$ cat src/rtl/alu_pkg.sv
// Shared widths, ALU op encodings and op legality check
// for the operand issue stage.
package alu_pkg;

   localparam int XLEN = 32;
   localparam int NREG = 32;
   localparam int RW   = 5;

   localparam logic [2:0] OP_AND = 3'b000;
   localparam logic [2:0] OP_OR  = 3'b001;
   localparam logic [2:0] OP_ADD = 3'b010;
   localparam logic [2:0] OP_SUB = 3'b110;

   function automatic logic is_legal_op(input logic [2:0] op);
      logic ok;
      ok = 1'b0;
      case (op)
         OP_AND, OP_OR, OP_ADD, OP_SUB: ok = 1'b1;
         default: ok = 1'b0;
      endcase
      return ok;
   endfunction

endpackage

$ cat src/rtl/reg_file.sv
// 32x32 register file: two async read ports, one sync write
// port, x0 hardwired to zero, async clear.
module reg_file
   import alu_pkg::*;
(
   input  logic            clk,
   input  logic            reset,
   input  logic [RW-1:0]   ra1,
   output logic [XLEN-1:0] rd1,
   input  logic [RW-1:0]   ra2,
   output logic [XLEN-1:0] rd2,
   input  logic            we,
   input  logic [RW-1:0]   wa,
   input  logic [XLEN-1:0] wd
);

   logic [XLEN-1:0] mem [NREG];

   always_ff @(posedge clk or posedge reset) begin
      if (reset) begin
         for (int i = 0; i < NREG; i++) begin
            mem[i] <= '0;
         end
      end else if (we && wa != '0) begin
         mem[wa] <= wd;
      end
   end

   assign rd1 = (ra1 == '0) ? '0 : mem[ra1];
   assign rd2 = (ra2 == '0) ? '0 : mem[ra2];

endmodule

$ cat src/rtl/alu_operand_stage.sv
// Operand read with write-back bypass, immediate select and a
// one-entry valid/ready register feeding the ALU.
module alu_operand_stage
   import alu_pkg::*;
(
   input  logic            clk,
   input  logic            reset,
   input  logic            in_valid,
   output logic            in_ready,
   input  logic [RW-1:0]   rs1,
   input  logic [RW-1:0]   rs2,
   input  logic [RW-1:0]   rd,
   input  logic [XLEN-1:0] imm,
   input  logic            use_imm,
   input  logic [2:0]      op,
   input  logic            flush,
   input  logic            wb_en,
   input  logic [RW-1:0]   wb_rd,
   input  logic [XLEN-1:0] wb_data,
   output logic            out_valid,
   input  logic            out_ready,
   output logic [XLEN-1:0] alu_a,
   output logic [XLEN-1:0] alu_b,
   output logic [2:0]      alu_op,
   output logic [RW-1:0]   out_rd,
   output logic            op_err
);

   logic [XLEN-1:0] rf_a, rf_b;
   logic [XLEN-1:0] a_nxt, b_reg, b_nxt;
   logic [RW-1:0]   cap_rs1, cap_rs2;
   logic            cap_imm;
   logic            load, hit_a, hit_b;

   reg_file u_rf (
      .clk   (clk),
      .reset (reset),
      .ra1   (rs1),
      .rd1   (rf_a),
      .ra2   (rs2),
      .rd2   (rf_b),
      .we    (wb_en),
      .wa    (wb_rd),
      .wd    (wb_data)
   );

   assign in_ready = !out_valid || out_ready;
   assign load     = in_valid && in_ready && !flush;

   assign a_nxt = (rs1 == '0) ? '0 :
                  (wb_en && wb_rd == rs1) ? wb_data : rf_a;
   assign b_reg = (rs2 == '0) ? '0 :
                  (wb_en && wb_rd == rs2) ? wb_data : rf_b;
   assign b_nxt = use_imm ? imm : b_reg;

   // keep a stalled entry's operands current with write-back
   assign hit_a = wb_en && wb_rd != '0 && wb_rd == cap_rs1;
   assign hit_b = wb_en && wb_rd != '0 && wb_rd == cap_rs2
                  && !cap_imm;

   always_ff @(posedge clk or posedge reset) begin
      if (reset) begin
         out_valid <= 1'b0;
         alu_a     <= '0;
         alu_b     <= '0;
         alu_op    <= OP_AND;
         out_rd    <= '0;
         op_err    <= 1'b0;
         cap_rs1   <= '0;
         cap_rs2   <= '0;
         cap_imm   <= 1'b0;
      end else if (flush) begin
         out_valid <= 1'b0;
      end else if (load) begin
         out_valid <= 1'b1;
         alu_a     <= a_nxt;
         alu_b     <= b_nxt;
         alu_op    <= op;
         out_rd    <= rd;
         op_err    <= !is_legal_op(op);
         cap_rs1   <= rs1;
         cap_rs2   <= rs2;
         cap_imm   <= use_imm;
      end else if (out_valid && out_ready) begin
         out_valid <= 1'b0;
      end else if (out_valid) begin
         if (hit_a) alu_a <= wb_data;
         if (hit_b) alu_b <= wb_data;
      end
   end

endmodule

$ cat config.mk
export PLATFORM = ihp-sg13g2
export DESIGN_NAME = alu_operand_stage
export DESIGN_NICKNAME = d
export VERILOG_FILES = /design/src/rtl/alu_pkg.sv /design/src/rtl/reg_file.sv /design/src/rtl/alu_operand_stage.sv
export SDC_FILE = /design/constraint.sdc
export NUM_CORES = 2
export LEC_CHECK = 0
export ABC_AREA = 1
export BUFFER_PORTS_ARGS = -buffer_cell sg13g2_buf_2
export CAP_MARGIN = 20
export CORE_ASPECT_RATIO = 0.6
export CORE_MARGIN = 25
export CORE_UTILIZATION = 55
export DETAILED_ROUTE_END_ITERATION = 12
export PLACE_DENSITY = 0.74
export SYNTH_ARGS = -nofsm -noshare
export SYNTH_HDL_FRONTEND = slang
export SYNTH_SLANG_ARGS = --single-unit
$ cat constraint.sdc
create_clock -name clk -period 40.7 [get_ports clk]
set_input_delay 2.035 -clock clk [delete_from_list [all_inputs] [get_ports clk]]
set_output_delay 2.035 -clock clk [all_outputs]
set_load 0.03 [all_outputs]
### Word-level counts from Yosys, hierarchy flattened

Index checks and enable logic that the tools add are counted.

| cells by class | value |
|---|---|
| add/subtract/negate cells | 0 |
| $mul | 0 |
| divide/modulo/power cells | 0 |
| order comparisons | 4 |
| eq/ne operators | 8 |
| shift operators | 0 |
| multiplexer cells | 28 |
| bitwise operators | 4 |
| reduce and logical (&&, ||, !) cells | 27 |

Operators by type and width:

| operator | count |
|---|---|
| bitwise mux 1024 bit | 1 |
| 2-to-1 mux 32 bit | 18 |
| binary-select mux 32 bit (select 5 bit) | 2 |
| demux 32 bit (select 5 bit) | 1 |
| equality test 5 bit | 4 |
| >= comparator 6 bit, second input constant | 3 |
| NOT 5 -> 6 bit | 3 |
| logical AND 1 bit | 10 |
| logical NOT 5 bit | 2 |
| AND reduction 4 bit | 2 |
| less-than comparator 6 x 1 -> 1 bit, second input constant | 1 |
| 2-to-1 mux 1 bit | 6 |
| nonzero test 2 bit | 3 |
| nonzero test 5 bit | 1 |
| logical NOT 1 bit | 4 |
| OR reduction 4 bit | 1 |
| equality test 3 x 1 -> 1 bit, second input constant | 1 |
| equality test 3 x 2 -> 1 bit, second input constant | 1 |
| equality test 3 bit, second input constant | 1 |
| logical NOT 3 bit | 1 |
| nonzero test 3 bit | 1 |
| != test 2 bit, second input constant | 1 |
| AND reduction 2 bit | 1 |
| logical OR 1 bit | 1 |
| NOT 1 bit | 1 |

| storage, ports and cells | value |
|---|---|
| bits in registers | 1109 |
| bits in latches | 0 |
| memory bits (writable) | 0 |
| bits in read-only memories | 0 |
| bits of input ports | 94 |
| output and inout bits | 75 |
| word-level logic and storage cells | 112 |
| memories kept | 0 |

### Depth between registers and ports, before layout

| depth | value |
|---|---|
| word-level depth | 8 |
| depth in mapped cells | 15 |
| mapped depth without buffers | 13 |

### By module

From an unflattened synthesis, not the netlist that was laid out.

| second synthesis, totals | value |
|---|---|
| cell total of the unflattened synthesis | 8808 |
| area, all modules | 124396.4 um^2 |

By module, submodules not included:

| module | times used | cells each | area each (um^2) | seq. area each (um^2) |
|---|---|---|---|---|
| reg_file | 1 | 7933 | 113128.4 | 48596.9 |
| alu_operand_stage | 1 | 875 | 11268.0 | 4164.0 |

### Least setup slack after synthesis

No wires, ideal clock.

| path | value |
|---|---|
| kind | input to output |
| start point | in out_ready |
| end point | out in_ready |
| data arrival time | 2240 ps |
| setup slack | 36425 ps |
| stages on the path | 2 |
| buffers on the path | 0 |
| cells stage by stage | nor2b_2 > inv_1 |

| on the way | value |
|---|---|
| word-level cells in the longest chain between the ends | 1 |

Ends and longest elaborated chain:

| item | line | RTL |
|---|---|---|
| from (decl) | alu_operand_stage.sv:21 | `input logic out_ready,` |
| logical OR 1 bit | alu_operand_stage.sv:47 | `assign in_ready = !out_valid \|\| out_ready;` |
| to (decl) | alu_operand_stage.sv:9 | `output logic in_ready,` |

Every way passes these cells.

### Worst setup path after layout

| path | value |
|---|---|
| start point | in rs1[2] |
| end point | reg alu_a[11] |

| on the way | value |
|---|---|
| word-level cells in the longest chain between the ends | 7 |
| elaborated cells between the ends (all ways) | 10 |

Ends and longest elaborated chain:

| item | line | RTL |
|---|---|---|
| from (decl) | alu_operand_stage.sv:10 | `input logic [RW-1:0] rs1,` |
| NOT 5 -> 6 bit (implied by the code) | reg_file.sv:29 | `assign rd1 = (ra1 == '0) ? '0 : mem[ra1];` |
| binary-select mux 32 bit (select 5 bit) | reg_file.sv:29 |  |
| 2-to-1 mux 32 bit (implied by the code) (2 in series) | reg_file.sv:29 |  |
| 2-to-1 mux 32 bit | alu_operand_stage.sv:51 | `(wb_en && wb_rd == rs1) ? wb_data : rf_a;` |
| 2-to-1 mux 32 bit (*) | alu_operand_stage.sv:50 | `assign a_nxt = (rs1 == '0) ? '0 :` |
| 2-to-1 mux 32 bit (*) | alu_operand_stage.sv:74 | `end else if (load) begin` |
| to (signal assigned) | alu_operand_stage.sv:76 | `alu_a <= a_nxt;` |
| to (signal assigned) | alu_operand_stage.sv:87 | `if (hit_a) alu_a <= wb_data;` |
| to (decl) | alu_operand_stage.sv:22 | `output logic [XLEN-1:0] alu_a,` |

Every way passes the cells marked *; elsewhere a longest branch is shown, timed or not. The select of a mux whose other input is x is not followed.
A chain may end at the register's enable or synchronous reset.

==> impl_results.md <==
- Die width: around 660 um
- Tapcells inserted: 0
- Gate count after technology mapping: 8160
- Final min period: around 5 ns
- Initial antenna violation count: 0
- Status: finished with violations
- CTS H-tree depth: 5
- Hold Path Class: reg -> reg
- Residual DRC: 0
- Wire per inst: around 39 um
- Hpwl dp: 269 mm
- Synthesized area per cell: around 15 um^2
- Power Density: 26.0 nW/um^2
- Layout Area Growth over Synthesis: 2.83%
- Clock sinks: 1077
- Crit path DAT: between 5 and 6 ns
- Std cell rows: 95
- Worst path cell trace: buf_2 > buf_1 > buf_1 > buf_1 > buf_1 > buf_1 > buf_1 > buf_1 > buf_1 > buf_1 > buf_1 > buf_1 > buf_1 > a21oi_1 > o21ai_1 > nand3_1 > nand4_1 > nand2_1 > nand2_2 > a21oi_2
- Worst-Skew Late Latency: 0.44 ns
- Vias in the first global route: ~61000
- Type of destination of the critical path: flop
- Initial Utilization: 55.7%
- Pins over their fanout limit: 1
- Grt total ovfl: 0
- CTS clk-pin slew, worst paths: 0.02 ns
- Core ar.: between 200000 and 250000 um^2
- Die Y: around 410 um
- Pin count of the biggest net entering global routing: 17
- Yosys cell types: 37
- Critical path's slowest cell: buf_1
- Worst path top cell family by delay: buffers and inverters
- Cts bufs inserted: 184
- Post-Synthesis Cell Area: 121000 um^2
- Setup TNS: 0 ns
- Critical Path Most Common Cell: buf_1
- Simple-gate portion of the synthesized area: about 22%
- Fin nets: 9044
- CP Max Fanout: 8
- Clock Path Buffers: 4
- Final ANT Viol Nets: 0
- Critical path class: in -> reg
- Area contributors post-synth: dfrbpq_1 (44%), nand2_1 (11%), o21ai_1 (11%)
- Tcrit/Tclk final: 12.2%
- Area fraction in compound gates after synthesis: 18.9%
- Worst-Margin Slew: roughly 0.96 ns
- Via count: about 65000
- Die area: 271000 um^2
- Top cell type's share of synthesized area: 43.6%
- Slew Limit Fails: 0
- Leading area contributor after synthesis: dfrbpq_1
- Post-Syn Nets: 8254
- Root buffer cell: buf_16
- DRT iter0 DRCs: between 6000 and 7000
- Failing checks: max-fanout violations
- Drt via density: 7.27
- Synthesized flop and latch total: 1077
- Leakage power total: 6520 nW
- First-pass DRT Iterations: 5
- Gpl congestion: 0.575
- Mux contribution to synthesized area: less than 1%
- Synth Warn #: 1
- Largest family of logic cells by synthesized area: simple AND/OR/NAND/NOR gates
- Post-synthesis xor/xnor area fraction: 0.156%
- CTS tree: done
- Sequential area share after synthesis: 43.6%
- Worst Path Buf+Inv: 13
- First-pass GRT wire length: 500 mm
- Share of layout cells above drive strength 1: 6.59%
- Max transition margin: ~60%
- VDD IR-drop max: 0.000678 V
- # resized after CTS: 0
- Setup bufs post-CTS: 0
- IO buf count: 168
- Fin Hold WS: ~0.29 ns
- GRT Util Overall: 16.0%
- RSZ-0062 raised after global routing: false
- Total Routed Length: 350 mm
- Layout Skew: 0.0270 ns
- Final hold violation count: 0
- Worst EP required: 41.00 ns
- Maximum Capacitance Violations: 0
- Post-CTS Hold Buffers: 0
- Worst Setup Start Kind: input port
- # setup viols final: 0
- IO Pins: 169
- Max stage delay on crit path: approximately 0.29 ns
- Fmax: 202 MHz
sequential cells by signal, indices dropped and copies added, names as in the netlist:
register	flops
alu_a	32
alu_b	32
alu_op	3
cap_imm	1
cap_rs1	5
cap_rs2	5
op_err	1
out_rd	5
out_valid	1
u_rf.mem	992
area by class of cell:
class / count / area (um^2)
Fill cell: 11700 / 92700
Multi-Input combinational cell: 5843 / 50000
Clock buffer: 192 / 8690
Inverter: 478 / 2810
Antenna cell: 2 / 10.9
Timing Repair Buffer: 1366 / 10200
Sequential cell: 1077 / 52800
logic make-up (layout without fill, tap and decap cells):
group / Yosys count / after routing
simple gates: 3376 / 3376
compound gates: 2446 / 2446
buf+inv: 1240 / 2036
flops: 1077 / 1077
xor+xnor: 13 / 13
mux: 8 / 8
other cells: 0 / 2
cell usage after synthesis (all sizes together):
cell,count
a21o,9
a21oi,876
a221oi,3
a22oi,76
and2,31
and3,4
buf,762
dfrbpq,1077
inv,478
mux2,8
nand2,1934
nand2b,134
nand3,512
nand3b,4
nand4,18
nor2,493
nor2b,76
nor3,168
nor4,2
o21ai,1482
xnor2,7
xor2,6
cells in the final DEF (no fill, tap or decap):
master and instances:
a21o_1 9, a21oi_1 786, a21oi_2 90, a221oi_1 3, a22oi_1 76, and2_1 31
and3_1 2, and3_2 2, antennanp 2, buf_1 1198, buf_16 191, buf_2 168
buf_8 1, dfrbpq_1 1077, inv_1 451, inv_16 1, inv_2 4, inv_4 15
inv_8 7, mux2_1 8, nand2_1 1888, nand2_2 46, nand2b_1 134, nand3_1 512
nand3b_1 4, nand4_1 18, nor2_1 460, nor2_2 33, nor2b_1 74, nor2b_2 2
nor3_1 139, nor3_2 29, nor4_1 1, nor4_2 1, o21ai_1 1482, xnor2_1 7
xor2_1 6
worst min-delay path, cell delays in order (launching register included):
cell and delay, ns:
dfrbpq_1 0.17, nand2_1 0.04, o21ai_1 0.04
metrics by stage:
stage	cell area (um^2)	total power, W	setup WS, ns	utilization, %	instances
floorplan	121000	0.00217	20.43	-	8160
global placement	116000	0.00216	35.54	53.3	8764
detailed placement	116000	0.00218	35.52	53.3	8764
CTS	124000	0.00320	36.02	57.3	8956
global route	124000	0.00330	35.75	57.3	8956
finish	124000	0.00323	35.74	57.3	8958
per-layer routing:
layer | wire (um) | track usage (%)
Metal4 | 35000 | 2.00
Metal5 | 6630 | 0.627
Metal3 | 174000 | 29.2
Metal2 | 135000 | 32.4
final timing paths:
check,start,end,slack [ns],depth (start not counted)
setup / recovery,rs1[2],alu_a[11],35.74,20
hold / removal,u_rf.mem[528],u_rf.mem[528],0.29,2
setup reg to reg,cap_rs1[1],alu_a[19],38.31,13
hold reg to reg,u_rf.mem[528],u_rf.mem[528],0.29,2
max in group asynchronous,reset,u_rf.mem[313],36.33,10
min in group asynchronous,reset,u_rf.mem[166],2.17,2
power by group:
| group | switching [W] | internal [W] |
|---|---|---|
| Clock | 0.000353 | 0.000685 |
| Sequential | 0.000104 | 0.00169 |
| Combinational | 0.000259 | 0.000136 |
(Power assumes the default switching activity.)
